`src/rtl/perf_pkg.sv`:
```
// Shared constants for the performance counter bank: event channel indices
// and the default channel count.
package perf_pkg;

  localparam int NUM_EVT_DEFAULT = 8;

  localparam int EVT_J         = 0;
  localparam int EVT_R         = 1;
  localparam int EVT_I         = 2;
  localparam int EVT_LOAD      = 3;
  localparam int EVT_STORE     = 4;
  localparam int EVT_BR_TAKEN  = 5;
  localparam int EVT_SYSCALL   = 6;
  localparam int EVT_EXCEPTION = 7;

endpackage

```
`src/rtl/perf_counter.sv`:
```
// Single CNT_W event counter with wrap/saturate behaviour and an overflow
// pulse raised whenever an increment lands on an all-ones value.
module perf_counter #(
  parameter int CNT_W = 32
) (
  input  logic             clk,
  input  logic             reset,
  input  logic             inc,
  input  logic             clr,
  input  logic             mode,
  output logic [CNT_W-1:0] value,
  output logic             ovf_pulse
);

  logic [CNT_W-1:0] cnt_q, cnt_d;
  logic             at_max;

  assign at_max = &cnt_q;

  always_comb begin
    cnt_d     = cnt_q;
    ovf_pulse = inc & at_max;
    if (clr) begin
      cnt_d = '0;
    end else if (inc) begin
      // mode=1 holds at all-ones; mode=0 rolls over to zero.
      if (at_max) cnt_d = mode ? cnt_q : '0;
      else        cnt_d = cnt_q + {{(CNT_W-1){1'b0}}, 1'b1};
    end
  end

  always_ff @(posedge clk) begin
    if (reset) cnt_q <= '0;
    else       cnt_q <= cnt_d;
  end

  assign value = cnt_q;

endmodule

```
`src/rtl/perf_counter_bank.sv`:
```
// Bank of NUM_EVT event counters plus a cycle counter, with sticky overflow,
// halt freeze, synchronous clear, atomic snapshot and a registered read port.
module perf_counter_bank
  import perf_pkg::*;
#(
  parameter int CNT_W    = 32,
  parameter int NUM_EVT  = NUM_EVT_DEFAULT,
  parameter int SAT_MODE = 0,
  parameter int SEL_W    = $clog2(NUM_EVT+1)
) (
  input  logic               clk,
  input  logic               reset,
  input  logic               en,
  input  logic               halt,
  input  logic               clear,
  input  logic [NUM_EVT-1:0] evt,
  input  logic               snap,
  input  logic [SEL_W-1:0]   rd_sel,
  output logic [CNT_W-1:0]   rd_data,
  output logic [NUM_EVT:0]   ovf,
  output logic               frozen
);

  localparam logic MODE = (SAT_MODE != 0);

  logic                          act;
  logic [NUM_EVT:0]              inc_vec;
  logic [NUM_EVT:0]              ovf_pulse;
  logic [NUM_EVT:0][CNT_W-1:0]   live;
  logic [NUM_EVT:0][CNT_W-1:0]   shadow_q, shadow_d;
  logic [NUM_EVT:0]              ovf_q, ovf_d;
  logic                          frozen_q, frozen_d;
  logic [CNT_W-1:0]              rd_data_q, rd_data_d;

  assign act     = en & ~frozen_q;
  // Top slot is the cycle counter: its increment is the activity flag itself.
  assign inc_vec = {1'b1, evt} & {(NUM_EVT+1){act}};

  for (genvar i = 0; i <= NUM_EVT; i++) begin : g_cnt
    perf_counter #(.CNT_W(CNT_W)) u_cnt (
      .clk       (clk),
      .reset     (reset),
      .inc       (inc_vec[i]),
      .clr       (clear),
      .mode      (MODE),
      .value     (live[i]),
      .ovf_pulse (ovf_pulse[i])
    );
  end

  always_comb begin
    frozen_d = clear ? 1'b0 : (frozen_q | halt);
    ovf_d    = clear ? '0 : (ovf_q | ovf_pulse);
    // Shadows capture the pre-edge live values, so a same-cycle clear or
    // increment never leaks into the snapshot.
    shadow_d = snap ? live : shadow_q;
    rd_data_d = '0;
    for (int i = 0; i <= NUM_EVT; i++) begin
      if (rd_sel == SEL_W'(i)) rd_data_d = shadow_q[i];
    end
  end

  always_ff @(posedge clk) begin
    if (reset) begin
      frozen_q  <= 1'b0;
      ovf_q     <= '0;
      shadow_q  <= '0;
      rd_data_q <= '0;
    end else begin
      frozen_q  <= frozen_d;
      ovf_q     <= ovf_d;
      shadow_q  <= shadow_d;
      rd_data_q <= rd_data_d;
    end
  end

  assign rd_data = rd_data_q;
  assign ovf     = ovf_q;
  assign frozen  = frozen_q;

endmodule

```
`config.mk`:
```
export PLATFORM = ihp-sg13g2
export DESIGN_NAME = perf_counter_bank
export DESIGN_NICKNAME = d
export VERILOG_FILES = /design/src/rtl/perf_pkg.sv /design/src/rtl/perf_counter.sv /design/src/rtl/perf_counter_bank.sv
export SDC_FILE = /design/constraint.sdc
export NUM_CORES = 1
export LEC_CHECK = 0
export BUFFER_PORTS_ARGS = -buffer_cell sg13g2_buf_2
export CAP_MARGIN = 20
export CORE_AREA = 17 17 335 338
export DETAILED_ROUTE_END_ITERATION = 8
export DIE_AREA = 0 0 352 355
export PLACE_DENSITY = 0.78
export RECOVER_POWER = 100
export SETUP_SLACK_MARGIN = 0.4
export SLEW_MARGIN = 20
export SYNTH_ARGS = -nofsm -noshare
export SYNTH_HDL_FRONTEND = slang
export SYNTH_SLANG_ARGS = --single-unit
```
`constraint.sdc`:
```
create_clock -name clk -period 1.32 [get_ports clk]
set_input_delay 0.198 -clock clk [delete_from_list [all_inputs] [get_ports clk]]
set_output_delay 0.198 -clock clk [all_outputs]
set_load 0.02 [all_outputs]
```
## After elaboration in Yosys (flattened, before gate mapping)

Index checks and enable logic that the tools add are counted.

- Muxes and demuxes: 18
- $add $sub $neg: 9
- Equality and inequality tests: 8
- Bitwise logic cells: 14
- Reductions and logical operators: 11

Operators by type and width:

| kind | count |
|---|---|
| 32-bit 2-to-1 mux | 18 |
| 32-bit by 1-bit adder with 32-bit output (second input constant) | 9 |
| 32-bit AND reduction | 9 |
| 4-bit by 3-bit == test with 1-bit output (second input constant) | 4 |
| 1-bit bitwise AND | 10 |
| 9-bit bitwise AND | 1 |
| 9-bit OR | 1 |
| 4-bit by 2-bit == test with 1-bit output (second input constant) | 2 |
| 4-bit by 1-bit == test with 1-bit output (second input constant) | 1 |
| 4-bit == test (second input constant) | 1 |
| 4-bit zero test | 1 |
| 2-bit OR reduction | 1 |
| 1-bit inverter | 1 |
| 1-bit OR | 1 |

- Output and inout bits: 42
- Logic and storage cells: 81
- Bits in registers: 618

## Logic depth before layout (Yosys ltp)

Gate-level depths: netlist of run 1.

- Depth in word-level cells: 10
- Depth in mapped cells: 9
- Gate-level depth less buffers: 5

## Cells and area by module

From an unflattened synthesis of run 1, not the netlist that was laid out.

- Cells, all modules: 3563
- Area total of the unflattened synthesis: 58600.8 µm²

Modules (own cells, without submodules):

| module | seq. area each (µm²) | cells each | area an instance (µm²) | instances |
|---|---|---|---|---|
| perf_counter_bank | 16166.3 | 1772 | 29713.7 | 1 |
| perf_counter | 1567.6 | 199 | 3209.7 | 9 |

## Worst setup path after synthesis of run 1

Ideal clock, no wire load.

- Path type: reg2reg
- From: register frozen_q (netlist: frozen)
- To: register g_cnt[3].u_cnt.cnt_q[16]
- Stages on the path, launching flop included: 9
- Slack: 0.024 ns
- Library setup time: 0.118 ns
- Data arrival time: 1.179 ns
- Required time: 1.202 ns
- Path buffers: 3
- Cells stage by stage: dfrbpq_1 > nand2b_1 > buf_4 > buf_4 > nor4_2 > and2_1 > buf_2 > nand4_1 > mux2_1

- Word-level cells in the longest chain between the ends: 3

Ends and longest elaborated chain:

| element | line | text |
|---|---|---|
| start, declared | perf_counter_bank.sv:32 | `logic frozen_q, frozen_d;` |
| start signal, assigned | perf_counter_bank.sv:70 | `frozen_q <= frozen_d;` |
| 1-bit inverter | perf_counter_bank.sv:35 | `assign act = en & ~frozen_q;` |
| 1-bit bitwise AND | perf_counter_bank.sv:35 |  |
| 9-bit bitwise AND | perf_counter_bank.sv:37 | `assign inc_vec = {1'b1, evt} & {(NUM_EVT+1){act}};` |
| end signal, assigned | perf_counter.sv:34 | `else cnt_q <= cnt_d;` |
| end, declared | perf_counter.sv:15 | `logic [CNT_W-1:0] cnt_q, cnt_d;` |

Every way passes these cells.
A chain may end at the register's enable or synchronous reset.

## Worst setup path after layout of run 1

- From: register frozen_q (netlist: frozen)
- To: register g_cnt[7].u_cnt.cnt_q[31]

- Word-level cells in the longest chain between the ends: 3

Ends and longest elaborated chain:

| element | line |
|---|---|
| 1-bit inverter | perf_counter_bank.sv:35 |
| 1-bit bitwise AND | perf_counter_bank.sv:35 |
| 9-bit bitwise AND | perf_counter_bank.sv:37 |
| end signal, assigned | perf_counter.sv:34 |
| end, declared | perf_counter.sv:15 |

Every way passes these cells.

==> results of run 1 <==
-- state kept, by name, indices dropped and copies added (netlist names) --
signal / count
ovf: 9
shadow_q: 288
g_cnt.u_cnt.value: 288
frozen: 1
rd_data: 32
-- per-layer routing --
layer   up-vias  part of all wire
Metal1    13100                 -
Metal2    12000              0.49
Metal3     1234              0.43
Metal4       38             0.079
Metal5        -            0.0050
-- layout make-up --
class	count	area, sq um
flip-flops and latches	618	30300
tie cells	618	4490
clock buffers	98	4450
inverters	46	250
fillers	4417	29900
multi-input cells	2219	22300
repair buffers	834	9010
-- worst paths after layout --
path / to / startpoint
worst max register to register: g_cnt[7].u_cnt.value[31]$_SDFFE_PP0P_ / frozen$_SDFF_PP0_
worst max-delay path: g_cnt[7].u_cnt.value[31]$_SDFFE_PP0P_ / frozen$_SDFF_PP0_
worst min-delay path: g_cnt[2].u_cnt.value[0]$_SDFFE_PP0P_ / evt[2]
worst min register to register: ovf[5]$_SDFF_PP0_ / ovf[5]$_SDFF_PP0_
-- cell usage in the layout (no fill, tap or decap), drive strengths merged, types with 26 or more instances in the layout --
cell    count
inv        46
xnor2      85
a22oi     128
nand3     109
xor2      159
nor4       38
nor3       26
nand4     113
nand2b    291
and4       65
nor2      280
nand2     399
and2       67
dfrbpq    618
a21oi     355
o21ai      27
tiehi     618
buf       930
-- worst min-delay path, cell delays in order --
cell	delay (ns)
buf_2	0.08
nand2_2	0.03
xor2_1	0.07
nor2_1	0.03
-- power groups by stage --
stage / clock, mW / sequential [mW] / combinational (mW)
floorplan: 0 / 25.6 / 0.798
finish: 16.4 / 25.4 / 1.34
CTS: 16.4 / 25.4 / 1.27
global route: 17.1 / 25.4 / 1.45
detailed placement: 0 / 25.6 / 1.09
global placement: 0 / 25.6 / 1.08
-- cells by family (layout without fill, tap and decap cells) --
group | Yosys count | count (layout)
buffers and inverters | 509 | 978
other | 1 | 618
AO/OA/AOI/OAI | 520 | 520
flip-flops | 618 | 618
AND/OR/NAND/NOR | 1443 | 1443
multiplexers | 12 | 12
XOR/XNOR | 244 | 244
-- metrics by stage --
step | hold WS [ns] | instances | setup WS (ns) | power, mW
global route | 0.0835 | 4433 | -0.167 | 43.9
detailed placement | 0.284 | 4198 | -0.201 | 26.7
CTS | 0.0425 | 4390 | -0.0607 | 43.1
finish | 0.114 | 4433 | -0.136 | 43.2
global placement | 0.275 | 4194 | -0.166 | 26.7
floorplan | 0.279 | 3964 | 0.0626 | 26.4
-- repair_timing --
item | CTS | global route
gates resized for setup | 244 | 62
pin swaps | 143 | 85
setup endpoints to repair | 331 | 349
gates cloned | 0 | 0
endpoints found under the hold margin | 1 | 0
setup buffers | 93 | 43
hold buffers | 1 | 0
==> flow_metrics.tcl, run 1 <==
set metrics [dict create \
    outcome "complete, but fails checks" \
    violations "fanout limit, setup timing" \
    start_kind "flop" \
    cts_sinks 618 \
    synthTopCellsByArea "dfrbpq_1, a21oi_1, nand2_1, nand2b_1, buf_1" \
    finalSetupTns_ns -3.14 \
    metal4_usage 0.00981 \
    yosysSeqAreaShare 0.540 \
    grt_util_all_layers 0.135 \
    synth_comb_area_leader "simple AND/OR/NAND/NOR gates" \
    drv_cap 0 \
    numCtsBuffers 95 \
    cp_slowest_cell "and3_2" \
    setup_viol 76 \
    via_per_inst 5.96 \
    combPwrFrac 0.031 \
    grt_pass1_vias 25800 \
    die-width_um 352 \
    io_buffers 59 \
    peakVddDrop_uv 33500 \
    synth_compound_area_frac 0.0895 \
    synthXorXnorAreaFrac 0.0632 \
    io_pins 60 \
    cp_cell_sequence "nand2b_1 -> buf_8 -> buf_16 -> buf_1 -> nor3_2 -> and3_2 -> nand4_1 -> buf_4 -> mux2_1" \
    skew_ns 0.0157 \
    slew_viol_final 0 \
    place.gp.congestion 0.549 \
    fmax_ghz 0.687 \
    synthFlopType "dfrbpq_1" \
    drt_iter0_drc 2139 \
    min_path_cells 4 \
    p_leak_nw 2350 \
    min_period_ns 1.46 \
    rsz0062_at_grt "true" \
    wl_metal4_um 10500 \
    cpPeakStageDelay_ns 0.26 \
    clock_path_buffers 3 \
    critPathBufInv 4 \
    overflow 0 \
    route.metal3.wl_um 57100 \
    fin_util 0.703 \
    hpwl_um 100000 \
    num_rows 84 \
    layout-drive-gt1-share 0.115 \
    cp_max_fo 6 \
    vias 26400 \
    clockPowerShare 0.380 \
    wl_per_cell_um 29.9 \
    syn-cell-area_sq_um 56000 \
    yosysWarnings 1 \
    start_util 0.556 \
    internal_power_mw 36.7 \
    synth_cell_types 35 \
    switchingPower_mw 6.46 \
    synth_most_common_cell "dfrbpq_1" \
    drc 0 \
    grtUsagemetal2 0.326 \
    critical_path_arrival_ns 1.68 \
    netlist_instances 3347 \
    yosys_register_bits 618 \
    tightest_slew_ns 0.333 \
    clk_latency_ns 0.35 \
    core_region_area_sq_um 101000 \
    cts_tree "built" \
    worst_r2r_path_depth 9 \
    antenna_found_initial 0 \
    synth_top_area_frac 0.540 \
    synthSimpleGateAreaFrac 0.229 \
    wirelength_um 133000 \
    synthTopCellsByCount "dfrbpq_1, nand2_1, a21oi_1" \
    yosysTopAreaCell "dfrbpq_1" \
    slew_headroom 0.867 \
    taps 0 \
    cp_data_required_time_ns 1.54 \
    hold_viol_final 0 \
    critPathCaptureType "flop" \
    synth.avg_cell_area_sq_um 16.7 \
    grt_first_pass_wirelength_um 194000 \
    path_class "flop to flop" \
    n_antenna_cell 0 \
    min_path_type "input pin to flop" \
    critPathTopFamily "simple AND/OR/NAND/NOR gates" \
    htreeDepth 4 \
    synthMuxAreaShare 0.00389 \
    r2r_setup_slack_ns -0.14 \
    place_area_sq_um 63300 \
    die_y_um 355 \
    seqPwrFrac 0.589 \
    swShare 0.150 \
    power_density_nw_per_um2 610 \
    drt-metal2-wl_um 64400 \
    final_nets 4450 \
    grt_max_degree 17 \
    clk_pin_slew_ns 0.02 \
    grt_busiest_layer "Metal2" \
    grt_util_metal3 0.213 \
    die-area_sq_um 125000 \
    firstDrtPassIters 5 \
    area_growth_pct 26.4 \
    antenna_left 0 \
    cts_root_buf "buf_16" \
    cp_num_cells 9 \
    fanout_violations 1 \
    period_share 1.10 \
    fin_area_sq_um 70800 \
    worst_slack_ns -0.136 \
]
Power figures use the tool's default switching activity.
==> inputs of run 2 (changes only) <==
- CORE_AREA: 17 17 335 338 -> 17 17 242 469
- DIE_AREA: 0 0 352 355 -> 0 0 259 486
==> flow_metrics.tcl, run 2 (synthesis gave the netlist of run 1 again) <==
set metrics [dict create \
    setup_viol 172 \
    seqPwrFrac 0.587 \
    hpwl_um 102000 \
    internal_power_mw 36.8 \
    wl_per_cell_um 30.8 \
    min_path_type "input pin to flop" \
    fmax_ghz 0.694 \
    taps 0 \
    whs_ns 0.169 \
    clockPowerShare 0.379 \
    n_antenna_cell 0 \
    final-seq-area_sq_um 30300 \
    die-width_um 259 \
    layout-drive-gt1-share 0.123 \
    place.gp.congestion 0.542 \
    drt-metal2-wl_um 70700 \
    min_period_ns 1.44 \
    cp_data_required_time_ns 1.54 \
    numCtsBuffers 95 \
    core_region_area_sq_um 101000 \
    cp_max_fo 3 \
    tightest_slew_ns 0.379 \
    fillers 4339 \
    via_per_inst 6.16 \
    antenna_found_initial 0 \
    num_rows 119 \
    switchingPower_mw 6.49 \
    drt_iter0_drc 2207 \
    period_share 1.09 \
    grt_max_degree 17 \
    skew_ns 0.00919 \
    worst_slack_ns -0.120 \
    grt_first_pass_wirelength_um 196000 \
    stdcell_count 4435 \
    drc 0 \
    final_common_cell "tiehi" \
    placedCellCount 4190 \
    route.metal3.wl_um 49200 \
    combPwrFrac 0.034 \
    fanout_violations 1 \
    final_nets 4452 \
    clk_latency_ns 0.33 \
    vias 27300 \
    grt_pass1_vias 26000 \
    rsz0062_at_grt "true" \
    cts_sinks 618 \
    path_class "flop to flop" \
    peakVddDrop_uv 31100 \
    start_util 0.554 \
    fin_area_sq_um 71400 \
    hold_viol_final 0 \
    slew_headroom 0.849 \
    cts_tree "built" \
    cts_root_buf "buf_16" \
    violations "fanout limit, setup timing" \
    start_kind "flop" \
    fin_util 0.706 \
    antenna_left 0 \
    clock_path_buffers 3 \
    clk_pin_slew_ns 0.03 \
    critical_path_arrival_ns 1.66 \
    firstDrtPassIters 5 \
    grt_util_all_layers 0.137 \
    outcome "complete, but fails checks" \
    io_pins 60 \
    overflow 0 \
    die-area_sq_um 126000 \
    drv_cap 0 \
    wl_metal4_um 16400 \
    critPathCaptureType "flop" \
    slew_viol_final 0 \
    multi_input_area_sq_um 22300 \
    die_y_um 486 \
    area_growth_pct 27.4 \
    pre_cts_ws_ns -0.184 \
    power_density_nw_per_um2 607 \
    io_buffers 59 \
    p_leak_nw 2370 \
    place_area_sq_um 63400 \
    wirelength_um 136000 \
    swShare 0.150 \
    htreeDepth 4 \
    final_cell_mix "tiehi, dfrbpq_1, buf_1" \
]
run 2: through the flow:
step / total power, mW / setup TNS, ns
final: 43.3 / -8.44
after global placement: 26.7 / -7.91
after CTS: 43.1 / -4.25
after global routing: 44.0 / -28.15
after detailed placement: 26.7 / -14.17
after floorplan: 26.4 / 0
run 2: path summary, 6_finish.rpt:
kind                                         from                               endpoint  slack, ns  cells after the start
max          g_cnt[2].u_cnt.value[1]$_SDFFE_PP0P_  g_cnt[2].u_cnt.value[30]$_SDFFE_PP0P_      -0.12                      7
min                                        evt[2]   g_cnt[2].u_cnt.value[1]$_SDFFE_PP0P_       0.17                      4
max reg2reg  g_cnt[2].u_cnt.value[1]$_SDFFE_PP0P_  g_cnt[2].u_cnt.value[30]$_SDFFE_PP0P_      -0.12                      7
min reg2reg                     ovf[3]$_SDFF_PP0_                      ovf[3]$_SDFF_PP0_       0.29                      2
run 2: repair_timing:
item / CTS / global route
endpoints found under the setup margin: 332 / 341
setup buffers: 93 / 53
pin swaps: 121 / 91
hold endpoints to repair: 1 / 0
hold buffers: 1 / 0
gates resized for setup: 211 / 165
run 2: routing by layer:
layer   global-route usage  vias to the layer above  part of all wire
Metal1                   -                    13100                 -
Metal2               0.360                    12600              0.52
Metal3               0.179                     1508              0.36
Metal4              0.0274                       31              0.12
Metal5                   0                        -            0.0010
run 2: power groups by stage:
| stage | combinational (mW) | sequential (mW) | clock, mW |
|---|---|---|---|
| final | 1.47 | 25.4 | 16.4 |
| after detailed placement | 1.11 | 25.6 | 0 |
| after CTS | 1.34 | 25.4 | 16.4 |
| after global placement | 1.09 | 25.6 | 0 |
| after global routing | 1.57 | 25.4 | 17.0 |
| after floorplan | 0.798 | 25.6 | 0 |
run 2: critical path: stages, from the launching register on:
cell	delay (ns)
dfrbpq_2	0.19
nand4_1	0.22
buf_1	0.15
nor3_2	0.17
buf_2	0.14
nand2_2	0.08
nor4_2	0.18
mux2_1	0.19
run 2: final cells by class:
type | instances | area share
Sequential cell | 618 | 0.425
Multi-Input combinational cell | 2219 | 0.313
Inverter | 46 | 0.00353
Tie cell | 618 | 0.0629
Timing Repair Buffer | 836 | 0.134
Clock buffer | 98 | 0.0623
==> inputs of run 3 (changes only) <==
- BUFFER_PORTS_ARGS: -buffer_cell sg13g2_buf_2 -> -buffer_cell sg13g2_buf_4
==> flow_metrics.tcl, run 3 (synthesis gave the netlist of run 1 again) <==
set metrics [dict create \
    reg2reg_from "frozen$_SDFF_PP0_" \
    antenna_left 0 \
    final_common_cell "tiehi" \
    min_path_cells 4 \
    core_region_area_sq_um 101000 \
    start_kind "flop" \
    cpPeakStageDelay_ns 0.23 \
    finalSetupTns_ns -2.79 \
    worst_slack_ns -0.130 \
    vias 27000 \
    period_share 1.10 \
    antenna_found_initial 0 \
    startpoint "frozen$_SDFF_PP0_" \
    hold_viol_final 0 \
    num_rows 119 \
    layout-drive-gt1-share 0.127 \
    wirelength_um 133000 \
    tightest_slew_ns 0.400 \
    slew_headroom 0.841 \
    skew_ns 0.00774 \
    grt_pass1_vias 25900 \
    taps 0 \
    cts_tree "built" \
    violations "fanout limit, setup timing" \
    htreeDepth 4 \
    clock_path_buffers 3 \
    via_per_inst 6.12 \
    place.gp.congestion 0.530 \
    wl_per_cell_um 30.0 \
    setup_viol 72 \
    area_growth_pct 26.5 \
    path_class "flop to flop" \
    rsz0062_at_grt "true" \
    worst_r2r_path_depth 9 \
    min-delay-start "evt[0]" \
    outcome "complete, but fails checks" \
    critPathTopFamily "simple AND/OR/NAND/NOR gates" \
    start_util 0.554 \
    hold_path_end "g_cnt[0].u_cnt.value[0]$_SDFFE_PP0P_" \
    drv_cap 0 \
    fanout_violations 1 \
    final_nets 4432 \
    cts_root_buf "buf_16" \
    p_leak_nw 2380 \
    drc 0 \
    critPathCaptureType "flop" \
    grt_first_pass_wirelength_um 192000 \
    min_period_ns 1.45 \
    final_cell_mix "tiehi, dfrbpq_1, buf_1" \
    io_pins 60 \
    clk_latency_ns 0.33 \
    peakVddDrop_uv 19500 \
    die_y_um 486 \
    cts_sinks 618 \
    io_buffers 59 \
    grt_util_all_layers 0.133 \
    overflow 0 \
    critPathBufInv 4 \
    cp_cell_sequence "buf_2 -> nor2b_2 -> buf_8 -> buf_2 -> buf_8 -> nand4_1 -> nor4_2 -> and4_1 -> mux2_1" \
    hpwl_um 102000 \
    numCtsBuffers 95 \
    cp_max_fo 5 \
    pre_cts_ws_ns -0.155 \
    cp_slowest_cell "and4_1" \
    die-area_sq_um 126000 \
    worstReg2RegEnd "g_cnt[1].u_cnt.value[31]$_SDFFE_PP0P_" \
    min_path_type "input pin to flop" \
    power_density_nw_per_um2 609 \
    die-width_um 259 \
    fmax_ghz 0.690 \
    cp_data_required_time_ns 1.53 \
    slew_viol_final 0 \
    drt_iter0_drc 2030 \
    r2r_setup_slack_ns -0.13 \
    clk_pin_slew_ns 0.03 \
    n_antenna_cell 0 \
    firstDrtPassIters 5 \
    grt_max_degree 17 \
    critical_path_arrival_ns 1.66 \
]
==> run 3: through the flow <==
| stage | util | hold slack [ns] | std cells | area (sq um) | total power [mW] |
|---|---|---|---|---|---|
| final | 0.702 | 0.117 | 4415 | 70900 | 43.2 |
| after global routing | 0.702 | 0.0527 | 4415 | 70900 | 43.9 |
| after CTS | 0.687 | 0.0479 | 4346 | 69500 | 43.0 |
| after detailed placement | 0.631 | 0.282 | 4190 | 63800 | 26.8 |
| after global placement | 0.631 | 0.279 | 4188 | 63700 | 26.7 |
| after floorplan | - | 0.279 | 3964 | 62200 | 26.4 |
==> run 3: repair_timing <==
| action | CTS | global route |
|---|---|---|
| setup buffers | 57 | 69 |
| endpoints found under the hold margin | 1 | 0 |
| pin swaps | 103 | 98 |
| gates resized for setup | 113 | 204 |
| setup endpoints to repair | 337 | 379 |
| hold buffers | 1 | 0 |
==> run 3: where the power goes <==
part           internal (mW)  switching [mW]  total [mW]
combinational          0.548           0.821        1.37
sequential              25.4         0.00806        25.4
clock                   10.8            5.59        16.4
total                   36.7            6.42        43.2
==> run 3: cell type report <==
cell class / instances / area, sq um
Multi-Input combinational cell: 2219 / 22300
Inverter: 46 / 252
Clock buffer: 98 / 4450
Tie cell: 618 / 4490
Sequential cell: 618 / 30300
Fill cell: 4409 / 30200
Timing Repair Buffer: 816 / 9100
==> run 3: worst min-delay path: cells and delay by family <==
family	cells	cell delay, ns
XOR/XNOR	1	0.07
buffers and inverters	1	0.07
AND/OR/NAND/NOR	2	0.06
==> run 3: how the worst max path moves through the flow <==
stage | to | cells past startpoint
global placement | g_cnt[0].u_cnt.value[31]$_SDFFE_PP0P_ | 9
floorplan | g_cnt[7].u_cnt.value[31]$_SDFFE_PP0P_ | 8
CTS | g_cnt[3].u_cnt.value[18]$_SDFFE_PP0P_ | 9
finish | g_cnt[1].u_cnt.value[31]$_SDFFE_PP0P_ | 9
detailed placement | g_cnt[0].u_cnt.value[31]$_SDFFE_PP0P_ | 9
global route | g_cnt[1].u_cnt.value[31]$_SDFFE_PP0P_ | 9
==> run 3: metal layers <==
layer,GRT usage,wire (um),vias to the layer above
Metal5,0,166,-
Metal4,0.0204,14500,41
Metal3,0.177,48200,1380
Metal2,0.354,69700,12500
Metal1,-,-,13100
